The PDK used here is IHP SG13G2 with a modified .lib file: the timing, capacitance and power values were changed, while the .lef, .gds and wire RC files are unchanged. All results below are for the modified .lib, and differ from what the original PDK gives.

==> config.mk <==
export PLATFORM = ihp-sg13g2
export DESIGN_NAME = rx_top_module
export DESIGN_NICKNAME = d
export VERILOG_FILES = /design/src/rtl/uart_rx_pkg.sv /design/src/rtl/rx_bit_shifter.sv /design/src/rtl/rx_top_module.sv
export SDC_FILE = /design/constraint.sdc
export NUM_CORES = 1
export LEC_CHECK = 0
export BUFFER_PORTS_ARGS = -buffer_cell sg13g2_buf_2
export CORE_UTILIZATION = 37
export CTS_CLUSTER_SIZE = 4
export DETAILED_ROUTE_END_ITERATION = 12
export LIB_FILES = /design/modified/sg13g2_stdcell_typ_1p20V_25C.lib
export PLACE_DENSITY_LB_ADDON = 0.12
export RECOVER_POWER = 50
export SYNTH_ARGS = -nofsm -noshare
export SYNTH_HDL_FRONTEND = slang
export SYNTH_SLANG_ARGS = --single-unit
==> constraint.sdc <==
create_clock -name clk -period 0.8 [get_ports clk]
set_input_delay 0.16 -clock clk [delete_from_list [all_inputs] [get_ports clk]]
set_output_delay 0.16 -clock clk [all_outputs]
set_load 0.02 [all_outputs]
==> src/rtl/uart_rx_pkg.sv <==
// -----------------------------------------------------------------------------
// uart_rx_pkg
// Shared definitions for the UART receiver slice:
//   - rx_state_t      : receiver FSM states (IDLE, DATA, STOP)
//   - DEFAULT_DATAWIDTH : default number of data bits per frame
//   - cnt_width()     : bit-counter width for a given data width; the counter
//                       must be able to hold DATAWIDTH itself without wrapping
// -----------------------------------------------------------------------------
package uart_rx_pkg;

    typedef enum logic [1:0] {
        IDLE = 2'd0,
        DATA = 2'd1,
        STOP = 2'd2
    } rx_state_t;

    localparam int DEFAULT_DATAWIDTH = 8;

    function automatic int cnt_width(input int data_width);
        return $clog2(data_width + 1);
    endfunction

endpackage : uart_rx_pkg

==> src/rtl/rx_bit_shifter.sv <==
// -----------------------------------------------------------------------------
// rx_bit_shifter
// Receive shift register plus bit counter.
//   clk        : rising-edge clock
//   rst        : synchronous active-low reset (clears register and counter)
//   clear      : zero the bit counter (start of a new frame)
//   shift      : shift serial_in into the MSB (right shift), count one bit
//   serial_in  : sampled UART line
//   shift_data : current shift-register contents
//   bit_cnt    : number of data bits shifted in since the last clear
// With neither clear nor shift asserted, everything holds.
// -----------------------------------------------------------------------------
module rx_bit_shifter
    import uart_rx_pkg::*;
#(
    parameter int DATAWIDTH = DEFAULT_DATAWIDTH,
    parameter int CNT_W     = cnt_width(DATAWIDTH)
) (
    input  logic                 clk,
    input  logic                 rst,
    input  logic                 clear,
    input  logic                 shift,
    input  logic                 serial_in,
    output logic [DATAWIDTH-1:0] shift_data,
    output logic [CNT_W-1:0]     bit_cnt
);

    logic [DATAWIDTH-1:0] sr_reg;
    logic [CNT_W-1:0]     cnt_reg;

    // LSB-first framing: each new bit enters at the MSB and the older bits
    // move one place toward bit 0, so after DATAWIDTH shifts the first
    // received bit sits in bit 0.
    genvar gi;
    generate
        for (gi = 0; gi < DATAWIDTH; gi++) begin : g_sr
            if (gi == DATAWIDTH - 1) begin : g_msb
                always_ff @(posedge clk) begin
                    if (!rst) begin
                        sr_reg[gi] <= 1'b0;
                    end else if (shift) begin
                        sr_reg[gi] <= serial_in;
                    end
                end
            end else begin : g_low
                always_ff @(posedge clk) begin
                    if (!rst) begin
                        sr_reg[gi] <= 1'b0;
                    end else if (shift) begin
                        sr_reg[gi] <= sr_reg[gi+1];
                    end
                end
            end
        end
    endgenerate

    always_ff @(posedge clk) begin
        if (!rst) begin
            cnt_reg <= '0;
        end else if (clear) begin
            cnt_reg <= '0;
        end else if (shift) begin
            cnt_reg <= cnt_reg + 1'b1;
        end
    end

    assign shift_data = sr_reg;
    assign bit_cnt    = cnt_reg;

endmodule : rx_bit_shifter

==> src/rtl/rx_top_module.sv <==
// -----------------------------------------------------------------------------
// rx_top_module
// UART receiver: 1 start bit, DATAWIDTH data bits LSB first, 1 stop bit.
//   clk       : rising-edge clock
//   rst       : synchronous active-low reset
//   serial_in : UART line (already synchronised, idle high)
//   bit_enb   : bit-rate strobe; one line sample per clock with bit_enb=1
//   RX_DATA   : last accepted data word (registered, held between frames)
//   RX_DONE   : one-clock pulse, the clock after the stop-bit sample
// Build option: define RX_FRAME_CHECK_EN to discard frames whose stop-bit
// sample is 0. Without it, the stop-bit sample is ignored.
// -----------------------------------------------------------------------------
module rx_top_module
    import uart_rx_pkg::*;
#(
    parameter int DATAWIDTH = DEFAULT_DATAWIDTH
) (
    input  logic                 clk,
    input  logic                 rst,
    input  logic                 serial_in,
    input  logic                 bit_enb,
    output logic [DATAWIDTH-1:0] RX_DATA,
    output logic                 RX_DONE
);

    localparam int CNT_W = cnt_width(DATAWIDTH);
    localparam logic [CNT_W-1:0] LAST_CNT = CNT_W'(DATAWIDTH - 1);

    rx_state_t            state_reg;
    logic [DATAWIDTH-1:0] rx_data_reg;
    logic                 rx_done_reg;

    logic                 clear;
    logic                 shift;
    logic                 stop_ok;
    logic [DATAWIDTH-1:0] shift_data;
    logic [CNT_W-1:0]     bit_cnt;

    // Shifter controls must act on the same edge as the FSM decision,
    // so they are decoded combinationally from the current state.
    always_comb begin
        clear = 1'b0;
        shift = 1'b0;
        if (bit_enb) begin
            case (state_reg)
                IDLE:    clear = ~serial_in;
                DATA:    shift = 1'b1;
                default: ;
            endcase
        end
    end

`ifdef RX_FRAME_CHECK_EN
    assign stop_ok = serial_in;
`else
    assign stop_ok = 1'b1;
`endif

    rx_bit_shifter #(
        .DATAWIDTH (DATAWIDTH),
        .CNT_W     (CNT_W)
    ) u_shifter (
        .clk        (clk),
        .rst        (rst),
        .clear      (clear),
        .shift      (shift),
        .serial_in  (serial_in),
        .shift_data (shift_data),
        .bit_cnt    (bit_cnt)
    );

    always_ff @(posedge clk) begin
        if (!rst) begin
            state_reg   <= IDLE;
            rx_data_reg <= '0;
            rx_done_reg <= 1'b0;
        end else begin
            rx_done_reg <= 1'b0;
            if (bit_enb) begin
                case (state_reg)
                    IDLE: begin
                        if (!serial_in) begin
                            state_reg <= DATA;
                        end
                    end
                    DATA: begin
                        // bit_cnt still shows the count before this sample
                        if (bit_cnt == LAST_CNT) begin
                            state_reg <= STOP;
                        end
                    end
                    STOP: begin
                        state_reg <= IDLE;
                        if (stop_ok) begin
                            rx_data_reg <= shift_data;
                            rx_done_reg <= 1'b1;
                        end
                    end
                    default: state_reg <= IDLE;
                endcase
            end
        end
    end

    assign RX_DATA = rx_data_reg;
    assign RX_DONE = rx_done_reg;

endmodule : rx_top_module

==> ihp-sg13g2_excerpts/config.mk <==
# From ihp-sg13g2/config.mk (excerpt)
# The design's config.mk overrides what is set with ?=.
export DONT_USE_CELLS += \
sg13g2_lgcp_1 \
sg13g2_sighold \
sg13g2_slgcp_1 \
sg13g2_dfrbp_2
export CORE_MARGIN ?= 17.5
export PLACE_DENSITY ?= 0.65
export MIN_ROUTING_LAYER    ?= Metal2
export MAX_ROUTING_LAYER    ?= Metal5
==> ihp-sg13g2_excerpts/tech.lef <==
# From ihp-sg13g2/lef/sg13g2_tech.lef (excerpt)
LAYER Metal2
  TYPE ROUTING ;
  DIRECTION VERTICAL ;
  PITCH 0.48 ;
  WIDTH 0.20 ;
END Metal2
LAYER Metal3
  TYPE ROUTING ;
  DIRECTION HORIZONTAL ;
  PITCH 0.42 ;
  WIDTH 0.20 ;
END Metal3
LAYER Metal4
  TYPE ROUTING ;
  DIRECTION VERTICAL ;
  PITCH 0.48 ;
  WIDTH 0.20 ;
END Metal4
LAYER Metal5
  TYPE ROUTING ;
  DIRECTION HORIZONTAL ;
  PITCH 0.42 ;
  WIDTH 0.20 ;
END Metal5
# From ihp-sg13g2/lef/sg13g2_stdcell.lef (excerpt)
SITE CoreSite
  CLASS CORE ;
  SIZE 0.48 BY 3.78 ;
END CoreSite
==> ihp-sg13g2_excerpts/setRC.tcl <==
# From ihp-sg13g2/setRC.tcl (excerpt)
# kohm/um and pF/um, for estimates until the routed wires are extracted.
set_layer_rc -layer Metal2 -resistance 2.53519E-03 -capacitance 1.69121E-04
set_layer_rc -layer Metal3 -resistance 1.54329E-03 -capacitance 1.82832E-04
set_layer_rc -layer Metal4 -resistance 6.31424E-04 -capacitance 1.66454E-04
set_layer_rc -layer Metal5 -resistance 6.84051E-04 -capacitance 8.57431E-05
set_wire_rc -signal -resistance 2.07259E-03 -capacitance 1.73072E-04
set_wire_rc -clock -resistance 2.48603E-03 -capacitance 1.44812E-04
==> ihp-sg13g2_excerpts/modified/cells.lib <==
/* modified .lib: these are not the original PDK's values */
/* An excerpt, not the whole library; the values are the modified ones that the flow read. It holds,
   for a selection of cell families, the type with the most instances after synthesis. It also
   covers part of the worst setup path after synthesis. Delay tables are given for some arcs of that
   path, cut to the rows and columns near its slews and loads. The other tables are samples, cut to
   their first index points. Other cells, attributes and tables are omitted. */
/* /design/modified/sg13g2_stdcell_typ_1p20V_25C.lib (modified) */
library (sg13g2_stdcell_typ_1p20V_25C) {
  delay_model : table_lookup;
  capacitive_load_unit (1,pf);
  leakage_power_unit : "1pW";
  time_unit : "1ns";
  voltage_unit : "1V";
  nom_voltage : 1.2;
  power_lut_template (POWER_7x7ds1) {
    variable_1 : input_transition_time;
    variable_2 : total_output_net_capacitance;
  }
  lu_table_template (TIMING_DELAY_7x7ds1) {
    variable_1 : input_net_transition;
    variable_2 : total_output_net_capacitance;
  }
  power_lut_template (passive_POWER_7x1ds1) {
    variable_1 : input_transition_time;
  }
  cell (sg13g2_a21oi_1) {
    area : 9.072;
    cell_leakage_power : 50.3699;
    pin (Y) {
      direction : "output";
      function : "!((A1*A2)+B1)";
      max_capacitance : 0.3;
      timing () {
        related_pin : "A2";
        timing_sense : negative_unate;
        timing_type : combinational;
        cell_rise (TIMING_DELAY_7x7ds1) {
          index_1 ("0.0186, 0.0966");
          index_2 ("0.001, 0.0234");
          values ( \
            "0.0318684, 0.108142", \
            "0.0482122, 0.127389" \
          );
        }
      }
    }
    pin (A1) {
      direction : "input";
      capacitance : 0.00241114;
      rise_capacitance : 0.00238874;
      fall_capacitance : 0.00243354;
    }
    pin (A2) {
      direction : "input";
      capacitance : 0.00243959;
      rise_capacitance : 0.00247666;
      fall_capacitance : 0.00240253;
    }
    pin (B1) {
      direction : "input";
      capacitance : 0.00230263;
      rise_capacitance : 0.00235904;
      fall_capacitance : 0.00224623;
    }
  }
  cell (sg13g2_and2_1) {
    area : 9.072;
    cell_leakage_power : 57.7962;
    pin (X) {
      direction : "output";
      function : "(A*B)";
      max_capacitance : 0.3;
      timing () {
        related_pin : "A";
        timing_sense : positive_unate;
        timing_type : combinational;
        cell_rise (TIMING_DELAY_7x7ds1) {
          index_1 ("0.0186, 0.0966");
          index_2 ("0.001, 0.0234");
          values ( \
            "0.0424304, 0.0864525", \
            "0.0630318, 0.107677" \
          );
        }
      }
      internal_power () {
        related_pin : "B";
        rise_power (POWER_7x7ds1) {
          index_1 ("0.0186, 0.0966");
          index_2 ("0.001, 0.0234");
          values ( \
            "0.00866145, 0.00910755", \
            "0.00838818, 0.00878753" \
          );
        }
      }
    }
    pin (A) {
      direction : "input";
      capacitance : 0.0020849;
      rise_capacitance : 0.00208638;
      fall_capacitance : 0.00208341;
    }
    pin (B) {
      direction : "input";
      capacitance : 0.00207962;
      rise_capacitance : 0.00212339;
      fall_capacitance : 0.00203585;
    }
  }
  cell (sg13g2_buf_1) {
    area : 7.2576;
    cell_leakage_power : 59.5712;
    pin (X) {
      direction : "output";
      function : "A";
      max_capacitance : 0.3;
    }
    pin (A) {
      direction : "input";
      capacitance : 0.00167491;
      rise_capacitance : 0.00169662;
      fall_capacitance : 0.0016532;
    }
  }
  cell (sg13g2_buf_4) {
    area : 14.5152;
    pin (X) {
      direction : "output";
      function : "A";
      max_capacitance : 1.2;
      timing () {
        related_pin : "A";
        timing_sense : positive_unate;
        timing_type : combinational;
        cell_fall (TIMING_DELAY_7x7ds1) {
          index_1 ("0.0186, 0.0966");
          index_2 ("0.001, 0.0936, 0.156");
          values ( \
            "0.0555757, 0.112715, 0.144233", \
            "0.0888621, 0.146899, 0.178556" \
          );
        }
      }
    }
    pin (A) {
      direction : "input";
      capacitance : 0.00273959;
      rise_capacitance : 0.00285581;
      fall_capacitance : 0.00262338;
    }
  }
  cell (sg13g2_buf_8) {
    area : 23.5872;
    pin (X) {
      direction : "output";
      function : "A";
      max_capacitance : 2.4;
      timing () {
        related_pin : "A";
        timing_sense : positive_unate;
        timing_type : combinational;
        cell_fall (TIMING_DELAY_7x7ds1) {
          index_1 ("0.0186, 0.0966, 0.174");
          index_2 ("0.001, 0.1872");
          values ( \
            "0.0561063, 0.11444", \
            "0.0891762, 0.148586", \
            "0.111194, 0.17253" \
          );
        }
      }
    }
    pin (A) {
      direction : "input";
      capacitance : 0.00633868;
      rise_capacitance : 0.00644455;
      fall_capacitance : 0.00623281;
    }
  }
  cell (sg13g2_dfrbpq_1) {
    area : 48.9888;
    cell_leakage_power : 377.782;
    pin (Q) {
      direction : "output";
      function : "IQ";
      max_capacitance : 0.3;
      timing () {
        related_pin : "CLK";
        timing_sense : non_unate;
        timing_type : rising_edge;
        cell_rise (TIMING_DELAY_7x7ds1) {
          index_1 ("0.0186, 0.0966");
          index_2 ("0.001, 0.0234, 0.039");
          values ( \
            "0.112545, 0.15952, 0.190708", \
            "0.139596, 0.186985, 0.218256" \
          );
        }
      }
    }
    pin (CLK) {
      direction : "input";
      capacitance : 0.00218805;
      rise_capacitance : 0.00234579;
      fall_capacitance : 0.00200402;
      internal_power () {
        rise_power (passive_POWER_7x1ds1) {
          index_1 ("0.0186, 0.0966, 0.174");
          values ( \
            "0.00938978, 0.00906142, 0.00908386" \
          );
        }
      }
    }
    pin (D) {
      direction : "input";
      capacitance : 0.0011215;
      rise_capacitance : 0.00111353;
      fall_capacitance : 0.00112948;
    }
    pin (RESET_B) {
      direction : "input";
      capacitance : 0.00401846;
      rise_capacitance : 0.00402631;
      fall_capacitance : 0.00401192;
    }
    ff (IQ,IQN) {
      clear : "RESET_B'";
      clocked_on : "CLK";
      next_state : "D";
    }
  }
  cell (sg13g2_inv_1) {
    area : 5.4432;
    cell_leakage_power : 39.062;
    pin (Y) {
      direction : "output";
      function : "!(A)";
      max_capacitance : 0.3;
      timing () {
        related_pin : "A";
        timing_sense : negative_unate;
        timing_type : combinational;
        cell_rise (TIMING_DELAY_7x7ds1) {
          index_1 ("0.0186, 0.0966");
          index_2 ("0.001, 0.0234, 0.039");
          values ( \
            "0.0121332, 0.0500892, 0.0756008", \
            "0.0235017, 0.0751536, 0.101682" \
          );
        }
      }
    }
    pin (A) {
      direction : "input";
      capacitance : 0.00197854;
      rise_capacitance : 0.00201425;
      fall_capacitance : 0.00194284;
    }
  }
  cell (sg13g2_mux2_1) {
    area : 18.144;
    cell_leakage_power : 211.852;
    pin (X) {
      direction : "output";
      function : "(!S*A0)+(S*A1)";
      max_capacitance : 0.3;
      timing () {
        related_pin : "A0";
        timing_sense : positive_unate;
        timing_type : combinational;
        cell_rise (TIMING_DELAY_7x7ds1) {
          index_1 ("0.0186, 0.0966, 0.174");
          index_2 ("0.001, 0.0234, 0.039");
          values ( \
            "0.0513233, 0.0972002, 0.126037", \
            "0.0743939, 0.120487, 0.149386", \
            "0.0900933, 0.136767, 0.165759" \
          );
        }
      }
      internal_power () {
        related_pin : "S";
        rise_power (POWER_7x7ds1) {
          index_1 ("0.0186, 0.0966");
          index_2 ("0.001, 0.0234, 0.039");
          values ( \
            "0.00925831, 0.00964652, 0.00967457", \
            "0.00916514, 0.00953366, 0.00959323" \
          );
        }
      }
    }
    pin (A0) {
      direction : "input";
      capacitance : 0.00191858;
      rise_capacitance : 0.00194788;
      fall_capacitance : 0.00188928;
    }
    pin (A1) {
      direction : "input";
      capacitance : 0.00199038;
      rise_capacitance : 0.00201956;
      fall_capacitance : 0.0019612;
    }
    pin (S) {
      direction : "input";
      capacitance : 0.00348471;
      rise_capacitance : 0.00351665;
      fall_capacitance : 0.00345278;
    }
  }
  cell (sg13g2_nand3b_1) {
    area : 12.7008;
    cell_leakage_power : 63.2263;
    pin (Y) {
      direction : "output";
      function : "!(!A_N*B*C)";
      max_capacitance : 0.3;
      timing () {
        related_pin : "C";
        timing_sense : negative_unate;
        timing_type : combinational;
        cell_fall (TIMING_DELAY_7x7ds1) {
          index_1 ("0.0186, 0.0966, 0.174");
          index_2 ("0.001, 0.0234");
          values ( \
            "0.045176, 0.147233", \
            "0.0639163, 0.170213", \
            "0.0764475, 0.189771" \
          );
        }
      }
    }
    pin (A_N) {
      direction : "input";
      capacitance : 0.00171137;
      rise_capacitance : 0.00173444;
      fall_capacitance : 0.00168829;
    }
    pin (B) {
      direction : "input";
      capacitance : 0.00228928;
      rise_capacitance : 0.00237067;
      fall_capacitance : 0.00220788;
    }
    pin (C) {
      direction : "input";
      capacitance : 0.00230218;
      rise_capacitance : 0.00239559;
      fall_capacitance : 0.00220877;
    }
  }
  cell (sg13g2_nor2_1) {
    area : 7.2576;
    cell_leakage_power : 36.4863;
    pin (Y) {
      direction : "output";
      function : "!(A+B)";
      max_capacitance : 0.3;
      timing () {
        related_pin : "A";
        timing_sense : negative_unate;
        timing_type : combinational;
        cell_rise (TIMING_DELAY_7x7ds1) {
          index_1 ("0.0186, 0.0966");
          index_2 ("0.001, 0.0234");
          values ( \
            "0.0381726, 0.157354", \
            "0.0597056, 0.185676" \
          );
        }
      }
    }
    pin (A) {
      direction : "input";
      capacitance : 0.00301027;
      rise_capacitance : 0.00298206;
      fall_capacitance : 0.00303849;
    }
    pin (B) {
      direction : "input";
      capacitance : 0.00288987;
      rise_capacitance : 0.00296284;
      fall_capacitance : 0.00281689;
    }
  }
  cell (sg13g2_o21ai_1) {
    area : 9.072;
    cell_leakage_power : 108.91;
    pin (Y) {
      direction : "output";
      function : "!((A1+A2)*B1)";
      max_capacitance : 0.3;
      timing () {
        related_pin : "A1";
        timing_sense : negative_unate;
        timing_type : combinational;
        cell_rise (TIMING_DELAY_7x7ds1) {
          index_1 ("0.0186, 0.0966, 0.174");
          index_2 ("0.001, 0.0234");
          values ( \
            "0.0414417, 0.138649", \
            "0.0591159, 0.15874", \
            "0.0706081, 0.175934" \
          );
        }
      }
    }
    pin (A1) {
      direction : "input";
      capacitance : 0.00236009;
      rise_capacitance : 0.00242493;
      fall_capacitance : 0.00229524;
    }
    pin (A2) {
      direction : "input";
      capacitance : 0.00233842;
      rise_capacitance : 0.00246928;
      fall_capacitance : 0.00220756;
    }
    pin (B1) {
      direction : "input";
      capacitance : 0.00224674;
      rise_capacitance : 0.00230973;
      fall_capacitance : 0.00218375;
    }
  }
  cell (sg13g2_or3_1) {
    area : 12.7008;
    cell_leakage_power : 106.073;
    pin (X) {
      direction : "output";
      function : "(A+B+C)";
      max_capacitance : 0.3;
      timing () {
        related_pin : "B";
        timing_sense : positive_unate;
        timing_type : combinational;
        cell_fall (TIMING_DELAY_7x7ds1) {
          index_1 ("0.0186, 0.0966, 0.174");
          index_2 ("0.001, 0.0234, 0.039");
          values ( \
            "0.0845506, 0.134042, 0.159016", \
            "0.10314, 0.152808, 0.178051", \
            "0.116932, 0.167644, 0.193053" \
          );
        }
      }
    }
    pin (A) {
      direction : "input";
      capacitance : 0.00210133;
      rise_capacitance : 0.0021099;
      fall_capacitance : 0.00209276;
    }
    pin (B) {
      direction : "input";
      capacitance : 0.00204738;
      rise_capacitance : 0.00207715;
      fall_capacitance : 0.00201761;
    }
    pin (C) {
      direction : "input";
      capacitance : 0.00194649;
      rise_capacitance : 0.00202451;
      fall_capacitance : 0.00186849;
    }
  }
  cell (sg13g2_tiehi) {
    area : 7.2576;
    cell_leakage_power : 30.1944;
    pin (L_HI) {
      direction : "output";
      function : "1";
    }
  }
  cell (sg13g2_xnor2_1) {
    area : 14.5152;
    cell_leakage_power : 151.918;
    pin (Y) {
      direction : "output";
      function : "!(A^B)";
      max_capacitance : 0.3;
      timing () {
        related_pin : "A";
        timing_sense : non_unate;
        timing_type : combinational;
        cell_rise (TIMING_DELAY_7x7ds1) {
          index_1 ("0.0186, 0.0966, 0.174");
          index_2 ("0.001, 0.0234, 0.039");
          values ( \
            "0.0342695, 0.117441, 0.174099", \
            "0.0516208, 0.137707, 0.194594", \
            "0.0623997, 0.155211, 0.212589" \
          );
        }
      }
    }
    pin (A) {
      direction : "input";
      capacitance : 0.00494718;
      rise_capacitance : 0.00497638;
      fall_capacitance : 0.00491797;
    }
    pin (B) {
      direction : "input";
      capacitance : 0.00447771;
      rise_capacitance : 0.00449646;
      fall_capacitance : 0.00445897;
    }
  }
}
The following results are with the modified .lib, not the original.
**Yosys cells after proc, flatten, opt, wreduce, memory -nomap -nowiden**

Cells that the tools add are included.
Widths: inputs -> output; s select.

- Flip-flop bits (word level): 23

- Add/subtract/negate cells: 1
- Equal/unequal tests: 5
- Mux-type cells: 8
- Bitwise logic cells: 2
- Reduce and logical (&&, ||, !) cells: 5

Operator list:

| kind | count |
|---|---|
| $mux 1 | 5 |
| $add 4x1->4 const B | 1 |
| $eq 4x3->1 const B | 1 |
| $mux 2 | 2 |
| $ne 2x2->1 const B | 2 |
| $pmux 2 s2 | 1 |
| $reduce_and 2->1 | 2 |
| $reduce_and 3->1 | 1 |
| $eq 2x1->1 const B | 1 |
| $eq 2x2->1 const B | 1 |
| $logic_not 2->1 | 1 |
| $not 1->1 | 2 |
| $reduce_or 2->1 | 1 |

**Logic depth before layout (Yosys ltp)**

- Depth after elaboration: 4
- Gate-level depth with buffers: 5

**Hierarchy**

Synthesis repeated with hierarchy kept, for this count alone.

- Cell total of the unflattened synthesis: 90
- Area total of the unflattened synthesis: 1959.5 um^2

Modules (own cells, without submodules):

| module | instances | cells each | area an instance (um^2) |
|---|---|---|---|
| rx_bit_shifter | 1 | 43 | 1021.5 |
| rx_top_module | 1 | 47 | 938.0 |

**Worst setup path after synthesis**

Ideal clock, no wire load.

- Kind: input to register
- Start: input bit_enb
- End: register u_shifter.cnt_reg[3], in the netlist u_shifter.bit_cnt[3]
- Library setup time: 0.084 ns
- Data arrival time: 0.483 ns
- Required time: 0.716 ns
- Setup slack: 0.233 ns
- Cell stages on the path: 5
- Path through: nand3b_1 -> buf_4 -> buf_8 -> or3_1 -> a21oi_1

- Longest elaborated chain between the ends: 2
- Elaborated cells on any way between the ends: 3
- Classes of those cells: mux (2); reduce/logical (1)

Ends and longest elaborated chain:

| element | line | source |
|---|---|---|
| start: declaration | rx_top_module.sv:21 | `input logic bit_enb,` |
| $mux 1 | rx_top_module.sv:44 | `if (bit_enb) begin` |
| $reduce_or 2->1 (no source line) | n/a |  |
| end signal: assignment | rx_bit_shifter.sv:63 | `cnt_reg <= cnt_reg + 1'b1;` |
| end: declaration | rx_bit_shifter.sv:29 | `logic [CNT_W-1:0] cnt_reg;` |

Several ways; a longest one is shown, not always the timed one.
A chain may end at the register's enable or synchronous reset.

**Final worst setup path**

- Start: register state_reg[1]
- End: register u_shifter.sr_reg[4], in the netlist u_shifter.shift_data[4]

- Longest elaborated chain between the ends: 3

Ends and longest elaborated chain:

| element | line | source |
|---|---|---|
| start: declaration | rx_top_module.sv:29 | `rx_state_t state_reg;` |
| start signal: assignment | rx_top_module.sv:74 | `state_reg <= IDLE;` |
| start signal: assignment | rx_top_module.sv:83 | `state_reg <= DATA;` |
| start signal: assignment | rx_top_module.sv:89 | `state_reg <= STOP;` |
| $eq 2x1->1 | rx_top_module.sv:45 | `case (state_reg)` |
| $mux 1 | rx_top_module.sv:45 |  |
| $mux 1 | rx_top_module.sv:44 |  |
| end signal: indexed assignment | rx_bit_shifter.sv:50 | `sr_reg[gi] <= sr_reg[gi+1];` |
| end: declaration | rx_bit_shifter.sv:28 | `logic [DATAWIDTH-1:0] sr_reg;` |

Every way passes these cells.

**Cells and area after synthesis, for the excerpt's cell types**

Cells by type:

| library cell | count | area (um^2) |
|---|---|---|
| dfrbpq_1 | 23 | 1126.7 |
| mux2_1 | 16 | 290.3 |
| and2_1 | 16 | 145.2 |
| a21oi_1 | 5 | 45.4 |
| o21ai_1 | 4 | 36.3 |
| or3_1 | 3 | 38.1 |
| nor2_1 | 3 | 21.8 |
| inv_1 | 3 | 16.3 |
| nand3b_1 | 2 | 25.4 |
| buf_1 | 2 | 14.5 |
| buf_8 | 1 | 23.6 |
| buf_4 | 1 | 14.5 |
| xnor2_1 | 1 | 14.5 |
| tiehi | 1 | 7.3 |
| types not in the excerpt (7) | 9 | 83.4 |
| all cells | 90 | 1903.3 |

**Slew, load and delay along the worst setup path after synthesis**

Ideal clock, no wire load.

- Kind: input to register
- Input arrival: 0.1600 ns

Arcs:

| library cell | timing arc | edges | input transition (ns) | fanout | output load (pF) | arc delay (ns) |
|---|---|---|---|---|---|---|
| nand3b_1 | C->Y | rise->fall | 0.0000 | 1 | 0.0026 | 0.0480 |
| buf_4 | A->X | fall->fall | 0.0390 | 6 | 0.0235 | 0.0782 |
| buf_8 | A->X | fall->fall | 0.0297 | 10 | 0.0275 | 0.0691 |
| or3_1 | B->X | fall->fall | 0.0233 | 2 | 0.0048 | 0.0942 |
| a21oi_1 | A2->Y | fall->rise | 0.0264 | 1 | 0.0011 | 0.0339 |

- Data arrival time: 0.4834 ns
- Required time: 0.7162 ns
- Setup slack: 0.2328 ns

The following results are with the modified .lib, not the original.
==> flow_summary.toml <==
[route]
ant_nets = 0
first_pass_iters = 4
drcViolationCount = 0
dr_wl_metal4_microns = 48
vias = 680
metal2_length_microns = 1310
metal3_length_microns = 1230
wl_per_cell_microns = 19.6
drt-total-wl_microns = 2580
first_iter_violations = 23
vias_per_cell = 5.15

[sta]
fin_hold_ws_ns = 0.128
fin_worst_skew_ns = 0.00265
period_share = 0.772
slew_viol_final = 0
rsz0062_at_grt = "false"
finalSetupViolCount = 0
finalHoldViolations = 0
finalWorstSetupSlack_ns = 0.182
slew_headroom = 0.949
drv_fanout = 0
fmax_mhz = 1620
timing.setup.tns_ns = 0
worst_pin_slew_ns = 0.127
layout_min_cycle_time_ns = 0.618

[power]
p_total_uw = 1850
leakage_uw = 0.0932
ir_worst_vdd_v = 0.00531
p_per_area_mw_per_mm2 = 831

[clock_tree]
cts.clk_slew.worst_paths_ns = 0.04
htreeDepth = 2
root_buffer = "buf_4"
insertion_delay_ns = 0.16
cts_resized = 0
post-cts-setup-buffer-count = 0
cts_tree = "done"
clockBufferDepth = 2
numClockSinks = 23
hold_buffers = 0
cts_buffers = 5

[final_layout]
drive_gt1_frac = 0.0606
instances_no_fill = 132
antennaDiodeCount = 0
fillCellCount = 285
area_growth_pct = 16.8
fin_nets = 137

[floorplan]
start_util = 0.394
rows = 18
tap_cells = 0
core_sq_mm = 0.00483
io_pins = 13
fp.dieH_microns = 107
dieArea_sq_mm = 0.0114
fp.dieW_microns = 107

[synthesis]
synth.area.top_cells = "dfrbpq_1 (59%), mux2_1 (15%), and2_1 (7.6%)"
yosys-top-cells-count = "dfrbpq_1 (23), and2_1 (16), mux2_1 (16), a21oi_1 (5), o21ai_1 (4)"
synthDistinctLibCells = 21
syn_avg_cell_area_sq_um = 21.1
yosysTopAreaCellShare = 0.592
synth_comb_area_leader = "multiplexers"
ys_warn_count = 1
ys_ff_latch = 23
synthMuxAreaShare = 0.153
synth_compound_area_frac = 0.0553
synth_xor_area_frac = 0.00763
ys.flop_type = "dfrbpq_1"
syn_inst = 90
synth_most_common_cell = "dfrbpq_1"
ys_seq_area_frac = 0.592
synth-simple-area-share = 0.148
syn-cell-area_sq_mm = 0.00190
synth_top_cell_by_area = "dfrbpq_1"

[worst_setup_path]
critPathRequiredTime_ns = 0.88
worstSetupStartpointType = "register"
crit_family = "simple AND/OR/NAND/NOR gates"
worst-path-max-fanout = 7
crit_buf_inv = 1
path_class = "register to register"
crit_chain = "nand3b_1 -> buf_1 -> mux2_1 -> and2_1"
cp.arrival_ns = 0.70
end_kind = "register"
slowest_stage = "dfrbpq_1"
slowest_delay_ns = 0.15

[global_routing]
grt_pass1_vias = 736
antenna_found_initial = 0
grt.total_usage = 0.0364
grt_first_pass_wirelength_microns = 4230
grt_max_degree = 9
overflow = 0

[status]
status = "finished, final reports clean"

[placed_design]
place_ws_ns = 0.118
placed_cells = 126
hpwlAfterDp_microns = 1940
port_buffers = 12
gp_congestion = 0.470

[flow_run]
maxCapViolCount = 0

[worst_hold_path]
hp-class = "input pin to register"
==> worst paths after layout <==
kind	from	end	slack (ns)	cells after the start
worst max register to register	state_reg[1]	u_shifter.shift_data[4]	0.18	4
worst min-delay path	rst	RX_DATA[7]	0.13	2
worst max-delay path	state_reg[1]	u_shifter.shift_data[4]	0.18	4
worst min register to register	u_shifter.bit_cnt[3]	u_shifter.bit_cnt[3]	0.20	2
==> routing by layer <==
layer,up-vias,track usage,share of wire
Metal1,382,-,-
Metal2,287,0.0889,0.51
Metal3,11,0.0601,0.48
Metal4,0,0,0.019
Metal5,-,0,0
==> worst register-to-register path, stage delays in order, from the launching register on <==
cell,delay [ns]
dfrbpq_1,0.15
nand3b_1,0.10
buf_1,0.14
mux2_1,0.10
and2_1,0.05
==> layout make-up <==
cell class	count	area, sq um	share of cell area
Sequential cell	23	1130	0.507
Multi-Input combinational cell	58	691	0.311
Tie cell	23	167	0.0751
Timing Repair Buffer	19	143	0.0645
Clock buffer	5	72.6	0.0327
Inverter	3	16.3	0.00735
Clock inverter	1	5.44	0.00245
==> layout by cell type, fill, tap and decap left out, drive strengths merged <==
cell type,instances
or3,3
buf,24
mux2,16
nand2,2
dfrbpq,23
nor2,3
and2,16
tiehi,23
nand3,1
a21oi,5
inv,4
nand3b,2
a22oi,1
nor2b,2
a21o,1
xnor2,1
nand2b,1
o21ai,4
==> where the power goes <==
part | switching (uW) | internal (uW) | total (uW)
Sequential | 5.42 | 1330 | 1340
Clock | 210 | 227 | 438
Combinational | 37.9 | 32.6 | 70.5
==> cells by family after synthesis <==
logic type / count (synthesis)
and+or+nand+nor: 30
other: 1
DFF: 23
muxes: 16
xor gates and xnor gates: 1
buffers and inverters: 8
AOI/OAI and AO/OA: 11
==> through the flow <==
step | util | area (sq um)
after global routing | 0.460 | 2220
after global placement | 0.447 | 2160
final | 0.460 | 2220
after detailed placement | 0.447 | 2160
after CTS | 0.463 | 2240
after floorplan | - | 2060
Power figures use the tool's default switching activity.
